**src/rtl/vend_pkg.sv**
```systemverilog
// Shared types and constants for the multi-product vending controller:
// FSM state encoding, coin codes and the coin-to-cents lookup.
package vend_pkg;

    typedef enum logic [1:0] {
        IDLE   = 2'd0,
        ACCUM  = 2'd1,
        VEND   = 2'd2,
        CHANGE = 2'd3
    } vend_state_e;

    localparam logic [1:0] COIN_NONE = 2'd0;
    localparam logic [1:0] COIN_5    = 2'd1;
    localparam logic [1:0] COIN_10   = 2'd2;
    localparam logic [1:0] COIN_25   = 2'd3;

    localparam logic [7:0] NICKEL = 8'd5;

    function automatic logic [7:0] coin_val(input logic [1:0] code);
        logic [7:0] cents;
        case (code)
            COIN_5:  cents = 8'd5;
            COIN_10: cents = 8'd10;
            COIN_25: cents = 8'd25;
            default: cents = 8'd0;
        endcase
        return cents;
    endfunction

endpackage

```
**src/rtl/vend_coin_decode.sv**
```systemverilog
// Coin edge detector: flags the first cycle of a nonzero coin code after an
// idle (zero) sample and supplies that coin's value in cents.
module vend_coin_decode
    import vend_pkg::*;
#(
    parameter int CREDIT_W = 8
) (
    input  logic                clock,
    input  logic                reset,
    input  logic [1:0]          coin,
    output logic                coin_valid,
    output logic [CREDIT_W-1:0] coin_value
);

    logic [1:0] coin_prev_q;
    logic [1:0] coin_prev_d;

    // Next value of the previous-sample register.
    always_comb begin
        coin_prev_d = coin;
    end

    // Previous coin sample register.
    always_ff @(posedge clock or negedge reset) begin
        if (!reset) begin
            coin_prev_q <= COIN_NONE;
        end else begin
            coin_prev_q <= coin_prev_d;
        end
    end

    assign coin_valid = (coin != COIN_NONE) && (coin_prev_q == COIN_NONE);
    assign coin_value = CREDIT_W'(coin_val(coin));

endmodule

```
**src/rtl/vend_ctrl_multi.sv**
```systemverilog
// Multi-product vending controller: credits coins, vends on select, and
// returns change as a stream of nickel pulses. Optional build macro
// VEND_AUTO_SELECT_EN vends item 0 automatically once its price is reached.
module vend_ctrl_multi
    import vend_pkg::*;
#(
    parameter int                          N_ITEMS    = 2,
    parameter int                          CREDIT_W   = 8,
    parameter int                          MAX_CREDIT = 100,
    parameter logic [N_ITEMS*CREDIT_W-1:0] PRICE_LIST = {8'd20, 8'd15}
) (
    input  logic                clock,
    input  logic                reset,
    input  logic [1:0]          coin,
    input  logic [N_ITEMS-1:0]  select,
    input  logic                cancel,
    output logic [N_ITEMS-1:0]  vend,
    output logic                change_nickel,
    output logic                coin_reject,
    output logic                deny,
    output logic [CREDIT_W-1:0] credit,
    output logic                busy
);

    function automatic bit prices_ok();
        bit ok;
        int p;
        ok = 1'b1;
        for (int i = 0; i < N_ITEMS; i++) begin
            p = int'(PRICE_LIST[i*CREDIT_W +: CREDIT_W]);
            if (p == 32'sd0 || (p % 32'sd5) != 32'sd0 || p > MAX_CREDIT) begin
                ok = 1'b0;
            end else begin
                ok = ok;
            end
        end
        return ok;
    endfunction

    if (!prices_ok() || N_ITEMS < 1 || N_ITEMS > 8 ||
        MAX_CREDIT >= (32'sd1 <<< CREDIT_W)) begin : g_cfg_err
        $error("vend_ctrl_multi: illegal N_ITEMS, MAX_CREDIT or PRICE_LIST");
    end

    localparam logic [CREDIT_W-1:0] NICKEL_C = CREDIT_W'(NICKEL);
    localparam logic [CREDIT_W:0]   MAX_C    = (CREDIT_W+1)'(MAX_CREDIT);
`ifdef VEND_AUTO_SELECT_EN
    localparam logic [CREDIT_W-1:0] PRICE0   = PRICE_LIST[CREDIT_W-1:0];
    localparam logic [N_ITEMS-1:0]  ITEM0_OH = N_ITEMS'(1'b1);
`endif

    vend_state_e         state_q, state_d;
    logic [CREDIT_W-1:0] credit_q, credit_d;
    logic [N_ITEMS-1:0]  vend_q, vend_d;
    logic                nickel_q, nickel_d;
    logic                reject_q, reject_d;
    logic                deny_q, deny_d;
    logic                busy_q, busy_d;

    logic                coin_valid_s;
    logic [CREDIT_W-1:0] coin_value_s;
    logic                coin_ok_s;
    logic [CREDIT_W-1:0] credit_coin_s;
    logic                sel_hit_s;
    logic [N_ITEMS-1:0]  sel_oh_s;
    logic [CREDIT_W-1:0] sel_price_s;

    vend_coin_decode #(
        .CREDIT_W (CREDIT_W)
    ) u_coin_decode (
        .clock      (clock),
        .reset      (reset),
        .coin       (coin),
        .coin_valid (coin_valid_s),
        .coin_value (coin_value_s)
    );

    // Coins are credited only while idle or accumulating, and only below the ceiling.
    always_comb begin
        coin_ok_s = coin_valid_s && ((state_q == IDLE) || (state_q == ACCUM)) &&
                    (({1'b0, credit_q} + {1'b0, coin_value_s}) <= MAX_C);
        if (coin_ok_s) begin
            credit_coin_s = credit_q + coin_value_s;
        end else begin
            credit_coin_s = credit_q;
        end
    end

    // Lowest-index select wins; descending scan lets low bits overwrite.
    always_comb begin
        sel_hit_s   = 1'b0;
        sel_oh_s    = '0;
        sel_price_s = '0;
        for (int i = N_ITEMS - 1; i >= 0; i--) begin
            if (select[i]) begin
                sel_hit_s   = 1'b1;
                sel_oh_s    = '0;
                sel_oh_s[i] = 1'b1;
                sel_price_s = PRICE_LIST[i*CREDIT_W +: CREDIT_W];
            end else begin
                sel_hit_s = sel_hit_s;
            end
        end
    end

    // Next state and next registered outputs. Each state's pulse is set on the
    // edge that enters it, so the pulse and busy line up with the state.
    always_comb begin
        state_d  = state_q;
        credit_d = credit_q;
        vend_d   = '0;
        nickel_d = 1'b0;
        reject_d = coin_valid_s && !coin_ok_s;
        deny_d   = 1'b0;
        case (state_q)
            IDLE: begin
                credit_d = credit_coin_s;
                deny_d   = sel_hit_s;
                if (coin_ok_s) begin
                    state_d = ACCUM;
                end else begin
                    state_d = IDLE;
                end
            end
            ACCUM: begin
                credit_d = credit_coin_s;
                if (cancel) begin
                    state_d  = CHANGE;
                    nickel_d = 1'b1;
                    credit_d = credit_coin_s - NICKEL_C;
                end else if (sel_hit_s) begin
                    // Judged on pre-coin credit; a same-cycle coin is still kept.
                    if (credit_q >= sel_price_s) begin
                        state_d  = VEND;
                        vend_d   = sel_oh_s;
                        credit_d = credit_coin_s - sel_price_s;
                    end else begin
                        deny_d = 1'b1;
                    end
`ifdef VEND_AUTO_SELECT_EN
                end else if (credit_q >= PRICE0) begin
                    state_d  = VEND;
                    vend_d   = ITEM0_OH;
                    credit_d = credit_coin_s - PRICE0;
`endif
                end else begin
                    state_d = ACCUM;
                end
            end
            VEND, CHANGE: begin
                if (credit_q >= NICKEL_C) begin
                    state_d  = CHANGE;
                    nickel_d = 1'b1;
                    credit_d = credit_q - NICKEL_C;
                end else begin
                    state_d  = IDLE;
                    credit_d = '0;
                end
            end
            default: begin
                state_d  = IDLE;
                credit_d = '0;
            end
        endcase
        busy_d = (state_d == VEND) || (state_d == CHANGE);
    end

    // State, credit and output registers.
    always_ff @(posedge clock or negedge reset) begin
        if (!reset) begin
            state_q  <= IDLE;
            credit_q <= '0;
            vend_q   <= '0;
            nickel_q <= 1'b0;
            reject_q <= 1'b0;
            deny_q   <= 1'b0;
            busy_q   <= 1'b0;
        end else begin
            state_q  <= state_d;
            credit_q <= credit_d;
            vend_q   <= vend_d;
            nickel_q <= nickel_d;
            reject_q <= reject_d;
            deny_q   <= deny_d;
            busy_q   <= busy_d;
        end
    end

    assign vend          = vend_q;
    assign change_nickel = nickel_q;
    assign coin_reject   = reject_q;
    assign deny          = deny_q;
    assign credit        = credit_q;
    assign busy          = busy_q;

endmodule

```
**config.mk**
```make
export PLATFORM = asap7
export DESIGN_NAME = vend_ctrl_multi
export DESIGN_NICKNAME = d
export VERILOG_FILES = /design/src/rtl/vend_pkg.sv /design/src/rtl/vend_coin_decode.sv /design/src/rtl/vend_ctrl_multi.sv
export SDC_FILE = /design/constraint.sdc
export NUM_CORES = 1
export LEC_CHECK = 0
export ABC_CLOCK_PERIOD_IN_PS = 1480
export BUFFER_PORTS_ARGS = -buffer_cell BUFx4_ASAP7_75t_R
export CAP_MARGIN = 20
export CELL_PAD_IN_SITES_DETAIL_PLACEMENT = 1
export CELL_PAD_IN_SITES_GLOBAL_PLACEMENT = 1
export CORE_ASPECT_RATIO = 0.7
export CORE_UTILIZATION = 50
export CORNER = WC
export CTS_CLUSTER_DIAMETER = 8
export DETAILED_ROUTE_END_ITERATION = 12
export HOLD_SLACK_MARGIN = 10.0
export PLACE_DENSITY = 0.86
export SYNTH_ARGS = -nofsm -noshare
export SYNTH_HDL_FRONTEND = slang
export SYNTH_SLANG_ARGS = --single-unit
```
**constraint.sdc**
```tcl
# times in ps, capacitances in fF
create_clock -name clock -period 1480 [get_ports clock]
set_input_delay 148 -clock clock [delete_from_list [all_inputs] [get_ports clock]]
set_output_delay 148 -clock clock [all_outputs]
set_load 5 [all_outputs]
```
==> reports/metrics.cfg, run 1 <==
[floorplanning]
rows=22
die_width_um=10.95
fp.dieH_um=8.263
dieArea_um2=90.46
core_area_um2=52.93
ioPinCount=21
start_util=0.5295

[timing]
max_freq_mhz=1123
skew_ps=6.132
fin_tns_setup_ps=0
slew_violations=0
tightest_slew_ps=214.3
min_period_ps=890.8
setup_viol=0
finalCritPeriodShare=0.6019
slew_headroom=0.3304
rsz0062_at_grt=no
hold_viol=0

[cts]
cts.repair_timing.setup_buffer_count=0
tritoncts=done
cts-hold-fix-buffers=0
numCtsBuffers=3
cts.reportedPaths.clkPinSlew_ps=50
cts-root-buf=BUFx2
numClockSinks=17
htreeDepth=1
insertion_delay_ps=69
cts_buffer_depth=2
cts_resized=0

[setup_path]
cp-start-kind=flop
slowest_stage=DFFASRHQNx1
worstPathRequired_ps=1523
worstSetupPathType=reg -> reg
worstPathMaxFanout=16
endpoint_kind=flop
arrival_ps=934
crit_chain=OA21x2 -> AOI211x1 -> OA21x2 -> OA211x2 -> OR4x1 -> AO21x1 -> XNOR2x1 -> OR4x1 -> AO33x2 -> XNOR2x1 -> AO221x1
critPathMaxStageDelay_ps=184
r2r_slack_ps=589

[run]
drv_cap=0

[pwr]
swShare=0.4601
seqPwrFrac=0.214
powerDensity_nw_per_um2=3892
ir_worst_vdd_mv=1.340
p_int_mw=0.06513
p_sw_mw=0.05577
p_clk_frac=0.062
p_leak_nw=307.0
combPwrFrac=0.724

[placement]
gp_congestion=0.5288
hpwl_um=503.4
port_buffers=20

[global_routing]
grt_overflow_total=0
grt_max_degree=18
grt_usage=0.08924
grt_pass1_wl_mm=1.033
grt_pass1_vias=2053

[yosys]
ys_warn_count=1
synth-compound-area-share=0.2934
yosys_register_bits=17
synthFlopType=DFFASRHQNx1
synth.distinct_cells=36
yosys.area_share.adder=0
synth_comb_area_leader=compound AO/OA/AOI/OAI gates
syn_inst=224
synth-xor-area-share=0.1217
synthArstFlopShare=1.000
synth_area_per_cell_um2=0.1251
synth_area_um2=28.02
yosys.area_share.simple=0.2706
yosysSeqAreaShare=0.2300

[layout]
nFillCells=408
fin_util=0.5884
antenna_cells=0
layout-drive-gt1-share=0.3293
syn_to_final_growth_pct=11.13
nets=257

[min_path]
hp-class=in -> async

[routing]
detail_route.wl_per_cell_um=2.235
vias=2301
drc=0
first_pass_iters=2
wirelength_um=655
vias_per_cell=7.853
drtIter0Drc=62
antenna_left=0

[status]
status=completed

## cells by family after synthesis
logic type / after synthesis
xor+xnor: 21
flops: 17
buf+inv: 37
compound gates: 68
other cells: 1
simple gates: 80
## placed cells by master (no fill, tap or decap), types with 7 or more instances in the layout
cell         count
INVx1           20
BUFx4           20
AO21x1          18
AND3x1          17
XNOR2x2         17
DFFASRHQNx1     17
TIEHIx1         17
OR3x1           13
AND2x2          11
NAND2x1         10
OAI21x1          7
OA211x2          7
OA21x2           7
OR4x1            7
AO32x1           7
## sequential cells by signal, indices dropped and copies added (netlist names)
register                   count
deny                           1
state_q                        1
coin_reject                    1
vend                           2
change_nickel                  1
u_coin_decode.coin_prev_q      2
busy                           1
credit                         8
## cells in the mapped netlist, drive strengths merged (5+ instances only)
cell type | count | area share
OR4 | 7 | 0.025
AO32 | 7 | 0.029
AO21 | 19 | 0.060
AND4 | 6 | 0.022
OA21 | 7 | 0.025
OR3 | 13 | 0.041
XNOR2 | 20 | 0.12
OA211 | 7 | 0.029
OR2 | 5 | 0.016
INV | 22 | 0.035
AND3 | 17 | 0.053
DFFASRHQN | 17 | 0.23
AND2 | 11 | 0.034
OAI21 | 7 | 0.029
AOI21 | 5 | 0.021
NAND2 | 10 | 0.031
NOR2 | 5 | 0.016
BUF | 15 | 0.047
## power by group through the flow
stage / Combinational [mW] / Sequential, mW / Clock (mW)
2_1_floorplan: 0.0836 / 0.0180 / 0
3_3_place_gp: 0.0864 / 0.0261 / 0
3_5_place_dp: 0.0872 / 0.0262 / 0
4_1_cts: 0.0875 / 0.0258 / 0.00741
5_1_grt: 0.0912 / 0.0266 / 0.00779
6_report: 0.0878 / 0.0260 / 0.00745
## critical path: cells and delay by family (launching register included)
family	cells	cell delay, ps
DFF	1	183
AOI/OAI and AO/OA	7	410
xor gates and xnor gates	2	85
and+or+nand+nor	2	181
## final cells by class
| class | count | area [um^2] | share of cell area |
|---|---|---|---|
| Multi-Input combinational cell | 169 | 19.22 | 0.6170 |
| Timing Repair Buffer | 20 | 2.041 | 0.06554 |
| Tie cell | 17 | 0.7436 | 0.02388 |
| Tap cell | 44 | 1.283 | 0.04120 |
| Inverter | 22 | 0.9914 | 0.03184 |
| Clock buffer | 4 | 0.4228 | 0.01358 |
| Sequential cell | 17 | 6.444 | 0.2069 |
## final timing paths
kind	startpoint	to	cells after the start
max	credit[2]	credit[4]	11
min	reset	credit[5]	1
max reg2reg	credit[2]	credit[4]	11
min reg2reg	credit[7]	credit[7]	2
max in group asynchronous	reset	u_coin_decode.coin_prev_q[1]	1
min in group clock	coin[0]	u_coin_decode.coin_prev_q[0]	1
## per-stage QoR
stage | setup slack (ps) | total power [mW] | hold slack (ps) | instance area, um^2 | std cells
after global routing | 562.1 | 0.1255 | 76.24 | 31.14 | 293
after floorplan | 699.6 | 0.1015 | 119.8 | 28.72 | 240
after CTS | 595.7 | 0.1208 | 79.66 | 31.14 | 293
final | 589.2 | 0.1212 | 77.73 | 31.14 | 293
after global placement | 580.6 | 0.1125 | 151.8 | 30.72 | 289
after detailed placement | 570.4 | 0.1134 | 150.5 | 30.72 | 289
## routing by layer
| metal | share of wire | wire length, um | track usage | vias up |
|---|---|---|---|---|
| M1 | - | - | - | 836 |
| M2 | 0.42 | 272 | 0.2265 | 1308 |
| M3 | 0.47 | 306 | 0.1677 | 141 |
| M4 | 0.095 | 62 | 0.01808 | 16 |
| M5 | 0.020 | 13 | 0.02097 | 0 |
| M6 | 0 | 0 | 0 | 0 |
| M7 | 0 | 0 | 0 | - |
(Power assumes the default switching activity.)
==> inputs of run 2 (changes only) <==
--- a/config.mk
+++ b/config.mk
@@ -5,18 +5,18 @@
 export SDC_FILE = /design/constraint.sdc
 export NUM_CORES = 1
 export LEC_CHECK = 0
-export ABC_CLOCK_PERIOD_IN_PS = 1480
+export ABC_CLOCK_PERIOD_IN_PS = 790
 export BUFFER_PORTS_ARGS = -buffer_cell BUFx4_ASAP7_75t_R
 export CAP_MARGIN = 20
 export CELL_PAD_IN_SITES_DETAIL_PLACEMENT = 1
 export CELL_PAD_IN_SITES_GLOBAL_PLACEMENT = 1
 export CORE_ASPECT_RATIO = 0.7
-export CORE_UTILIZATION = 50
+export CORE_UTILIZATION = 43
 export CORNER = WC
 export CTS_CLUSTER_DIAMETER = 8
 export DETAILED_ROUTE_END_ITERATION = 12
 export HOLD_SLACK_MARGIN = 10.0
-export PLACE_DENSITY = 0.86
+export PLACE_DENSITY = 0.79
 export SYNTH_ARGS = -nofsm -noshare
 export SYNTH_HDL_FRONTEND = slang
 export SYNTH_SLANG_ARGS = --single-unit
==> constraint.sdc (replaced) <==
# times in ps, capacitances in fF
create_clock -name clock -period 790 [get_ports clock]
set_input_delay 79 -clock clock [delete_from_list [all_inputs] [get_ports clock]]
set_output_delay 79 -clock clock [all_outputs]
set_load 5 [all_outputs]
==> run 2 against run 1 <==
  * Critical path depth grew 2
  * Via count grew 3.4%
  * Routed wire length grew 5.3%
  * Power grew 94%
  * Final cell count grew 7.5%
  * Non-clock buffer count grew 18
  * Clock power grew 87%
  * Sequential cell count is the same
  * Register-to-register slack lost 570 ps
  * First-iteration DRC count grew 35%
  * Largest cell class unchanged
  * Die area grew 13%
  * Setup slack lost 570 ps
==> reports/metrics.cfg, run 2 (same netlist as run 1, synthesis figures left out) <==
[layout]
layout-drive-gt1-share=0.3745
nFillCells=463
largest_register_ffs=8
layout_common_cells=BUFx2, INVx1, BUFx4, AO21x1
mostFrequentLayoutCell=BUFx2
syn_to_final_growth_pct=16.23
fin_util=0.5229
antenna_cells=0
nets=275

[status]
status=completed

[timing]
slew_violations=0
tightest_slew_ps=144.8
min_period_ps=774.4
rsz0062_at_grt=no
hold_viol=0
setup_ws_ps=15.55
slew_headroom=0.5473
max_freq_mhz=1291
fin_tns_setup_ps=0
finalCritPeriodShare=0.9803
setup_viol=0
skew_ps=7.228

[pwr]
powerDensity_nw_per_um2=7238
ir_worst_vdd_mv=1.667
p_leak_nw=325.0

[floorplanning]
ioPinCount=21
fp.dieH_um=8.754
core_area_um2=62.29
rows=24
start_util=0.4499
die_width_um=11.65
dieArea_um2=102.0

[routing]
first_pass_iters=4
vias_per_cell=7.556
detail_route.wl_per_cell_um=2.190
vias=2380
drtIter0Drc=84
antenna_left=0
wirelength_um=690
drc=0

[cts]
numCtsBuffers=3
cts_resized=0
insertion_delay_ps=68
numClockSinks=17
cts_buffer_depth=2
cts.reportedPaths.clkPinSlew_ps=48
cts-root-buf=BUFx2
tritoncts=done
htreeDepth=1

[setup_path]
arrival_ps=841
critPathMaxStageDelay_ps=114
worstSetupPathType=reg -> reg
crit_chain=BUFx2 -> INVx2 -> OR3x1 -> AO21x1 -> OA211x2 -> OR4x1 -> BUFx2 -> AO22x1 -> OA211x2 -> AND3x1 -> AO32x1 -> OA211x2 -> OR3x1
cp-start-kind=flop
worstPathRequired_ps=857
worstPathMaxFanout=8
endpoint_kind=flop
slowest_stage=DFFASRHQNx1
reg2reg_depth=13
cpMostUsedCell=OA211x2

[min_path]
hp-class=in -> reg
worstHoldPathCells=1

[placement]
dpl_worst_slack_ps=16.47
gp_congestion=0.5606
port_buffers=20
hpwl_um=559.1

[run]
drv_cap=0

[global_routing]
grt_pass1_wl_mm=1.098
grt_pass1_vias=2134
grt_max_degree=18
grt_overflow_total=0
grt_usage=0.08405

[run 2: cell count changes in the layout (fill, tap and decap cells not counted)]
cell,before,now
BUFx2,3,21
[run 2: layout make-up]
cell class                      instances  area (um^2)  area share
Clock buffer                            4       0.4228     0.01298
Inverter                               22       0.9914     0.03044
Multi-Input combinational cell        169        19.22      0.5900
Sequential cell                        17        6.444      0.1979
Tap cell                               48        1.400     0.04297
Tie cell                               17       0.7436     0.02283
Timing Repair Buffer                   38        3.353      0.1030
[run 2: metal layers]
layer / global-route usage / routed length, um / vias up / part of all wire
M7: 0 / 0 / - / 0
M6: 0 / 0 / 0 / 0
M5: 0.01658 / 15 / 0 / 0.022
M4: 0.01729 / 75 / 15 / 0.11
M3: 0.1448 / 292 / 157 / 0.42
M2: 0.2303 / 306 / 1336 / 0.44
M1: - / - / 872 / -
[run 2: timing repair]
action | CTS | global route
endpoints found under the setup margin | 0 | 4
endpoints found under the hold margin | 10 | 0
setup buffers | 0 | 1
hold buffers | 1 | 0
[run 2: path summary, 6_finish.rpt]
check / startpoint / endpoint / slack (ps)
worst max-delay path: credit[2] / credit[5] / 16
worst min-delay path: coin[1] / u_coin_decode.coin_prev_q[1] / 32
worst max register to register: credit[2] / credit[5] / 16
worst min register to register: u_coin_decode.coin_prev_q[0] / coin_reject / 151
max in group asynchronous: reset / state_q[0] / 730
min in group asynchronous: reset / credit[3] / 33
[run 2: per-stage QoR]
stage	area (um^2)	power [mW]	hold slack [ps]	instances
2_1_floorplan	28.72	0.1900	50.75	240
3_3_place_gp	32.00	0.2195	94.92	309
3_5_place_dp	32.00	0.2208	95.01	309
4_1_cts	32.50	0.2350	30.79	314
5_1_grt	32.57	0.2451	29.09	315
6_report	32.57	0.2357	32.12	315
[run 2: worst max-delay path, delay by kind of cell (launching register included)]
family | cells | cell delay [ps]
buffers and inverters | 3 | 146
AND/OR/NAND/NOR | 4 | 198
AO/OA/AOI/OAI | 6 | 314
flip-flops | 1 | 114
[run 2: power breakdown]
| part | switching [mW] | leakage [nW] | total (mW) | internal [mW] |
|---|---|---|---|---|
| clock network | 0.00673 | 7.07 | 0.0139 | 0.00720 |
| registers | 0.0105 | 39.2 | 0.0393 | 0.0288 |
| logic | 0.0904 | 279 | 0.182 | 0.0917 |
==> inputs of run 3 (changes only) <==
--- a/config.mk
+++ b/config.mk
@@ -5,6 +5,7 @@
 export SDC_FILE = /design/constraint.sdc
 export NUM_CORES = 1
 export LEC_CHECK = 0
+export ABC_AREA = 1
 export ABC_CLOCK_PERIOD_IN_PS = 790
 export BUFFER_PORTS_ARGS = -buffer_cell BUFx4_ASAP7_75t_R
 export CAP_MARGIN = 20
==> run 3 against run 2 <==
  * Clock skew is 1.6 ps higher
  * Via count is 5.6% higher
  * Synthesized cell count is 25% higher
  * Critical path depth is 4 higher
  * Die area is 12% higher
  * First-iteration DRC count is 8.3% lower
  * Highest routed layer unchanged
  * Worst hold slack worse by 4.4 ps
  * Largest cell class unchanged
  * Power is 75% lower
==> reports/metrics.cfg, run 3 <==
[setup_path]
critPathLaunch=credit[4]
crit_chain=INVx3 -> AND3x1 -> NOR2x1 -> NAND3x1 -> AOI21x1 -> AOI21x1 -> OAI21x1 -> BUFx3 -> OR2x2 -> OAI21x1 -> OAI21x1 -> NAND2x2 -> NOR2x2 -> NAND2x2 -> NAND2x1 -> AND2x2 -> OAI21x1
slowest_stage=DFFASRHQNx1
worst-path-buf-inv=2
critical_path.top_delay_family=simple AND/OR/NAND/NOR gates
endpoint_kind=flop
cp-start-kind=flop
worstReg2RegStart=credit[4]
arrival_ps=800
worstPathMaxFanout=10
cpMostUsedCell=OAI21x1
worstSetupPathType=reg -> reg
critPathMaxStageDelay_ps=119
worstPathRequired_ps=842

[yosys]
synthArstFlopShare=1.000
synth.distinct_cells=32
synth_area_per_cell_um2=0.1160
yosysTopAreaCell=DFFASRHQNx1
ys_warn_count=1
syn_inst=279
yosys_register_bits=17
synthFlopType=DFFASRHQNx1
synth_area_um2=32.37
synth.most_common_cell=OAI21x1
yosysSeqAreaShare=0.1991
synth_top_area_share=0.1991
synth_common_cells=OAI21x1, INVx1, AOI21x1
synth_area_leaders=DFFASRHQNx1, OAI21x1, AOI21x1

[timing]
slew_headroom=0.5334
rsz0062_at_grt=no
slew_violations=0
skew_ps=8.852
setup_viol=0
finalCritPeriodShare=0.9465
tightest_slew_ps=149.3
fin_tns_setup_ps=0
hold_viol=0
min_period_ps=747.7
max_freq_mhz=1337

[global_routing]
grt_pass1_vias=2396
grt_pass1_wl_mm=1.212
grt_max_degree=18
grt_usage=0.08406
grt_overflow_total=0

[status]
status=completed

[routing]
wl_m4_um=63
wl_m3_um=342
drc=0
vias_per_cell=6.774
antenna_left=0
vias=2513
wl_m2_um=346
detail_route.wl_per_cell_um=2.057
wirelength_um=763
first_pass_iters=3
drtIter0Drc=77

[cts]
insertion_delay_ps=73
cts_buffer_depth=2
htreeDepth=1
numClockSinks=17
cts.reportedPaths.clkPinSlew_ps=56
cts-root-buf=BUFx2
tritoncts=done
numCtsBuffers=3

[layout]
nets=327
fin_area_um2=36.84
fin_util=0.5089
largest_register_ffs=8
layout_common_cells=OAI21x1, INVx1, AOI21x1, NAND2x1, NOR2x1
syn_to_final_growth_pct=13.83
final_cells=371
layout-drive-gt1-share=0.2508
mostFrequentLayoutCell=OAI21x1
antenna_cells=0

[floorplanning]
ioPinCount=21
start_util=0.4470
die_width_um=12.37
fp.dieH_um=9.258
dieArea_um2=114.5
core_area_um2=72.40
rows=26

[placement]
gp_congestion=0.5855
dp_cells=365
place_area_um2=36.28
hpwl_um=634.7
port_buffers=20

[pwr]
ir_worst_vdd_mv=0.6941
swShare=0.4371
p_clk_frac=0.243
seqPwrFrac=0.248
p_leak_nw=425.2
p_int_mw=0.03290
combPwrFrac=0.509
p_sw_mw=0.02588
powerDensity_nw_per_um2=1607
power_mw=0.05920

[run]
drv_cap=0

[min_path]
hp-class=in -> async

-- run 3: cell types whose count changed after synthesis, sizes merged, moves of 9 or more --
cell   previous run  this run
AOI21             5        28
INV              22        44
NAND2            10        27
NOR2              5        32
OAI21             7        37
OR3              13         4
XNOR2            20         4
-- run 3: layout make-up --
type,instances,area (um^2)
tie cells,17,0.7436
fillers,544,35.56
multi-input cells,207,22.79
inverters,44,2.143
well taps,52,1.516
flip-flops and latches,17,6.444
clock buffers,4,0.4228
repair buffers,30,2.785
-- run 3: per-stage QoR --
| step | setup WS [ps] | hold WS (ps) |
|---|---|---|
| global placement | 23.88 | 94.52 |
| CTS | 18.36 | 27.81 |
| global route | 13.83 | 26.11 |
| floorplan | 1.527 | 50.75 |
| finish | 42.30 | 27.70 |
| detailed placement | 8.392 | 95.95 |
-- run 3: cell families after synthesis --
kind of cell	Yosys count	synth area share
flops	17	0.1991
simple gates	97	0.3054
buf+inv	54	0.09550
other cells	1	0.001351
compound gates	97	0.3333
xor+xnor	13	0.06532
-- run 3: path summary, 6_finish.rpt --
check,slack [ps],end,depth (start not counted)
max reg2reg,42,credit[5],17
max,42,credit[5],17
min reg2reg,118,deny,1
max in group asynchronous,730,busy,2
min,28,credit[4],2
min in group clock,31,u_coin_decode.coin_prev_q[1],1
-- run 3: layer usage --
layer  share of wire  up-vias  track usage
M1                 -      974            -
M2              0.45     1413       0.2279
M3              0.45      109       0.1477
M4             0.083       17      0.02255
M5             0.016        0      0.01231
M6                 0        0            0
M7                 0        -            0
-- run 3: repair_timing --
action,in CTS,in global routing
endpoints found under the setup margin,0,4
hold endpoints to repair,13,0
hold buffers,1,0
setup buffers,0,1
resized for setup,0,0
-- run 3: power groups by stage --
stage	clock network (mW)	registers (mW)	logic (mW)
after global routing	0.0152	0.0147	0.0315
after CTS	0.0145	0.0149	0.0296
final	0.0144	0.0147	0.0301
after detailed placement	0	0.0153	0.0295
after global placement	0	0.0153	0.0292
after floorplan	0	0.0151	0.0252
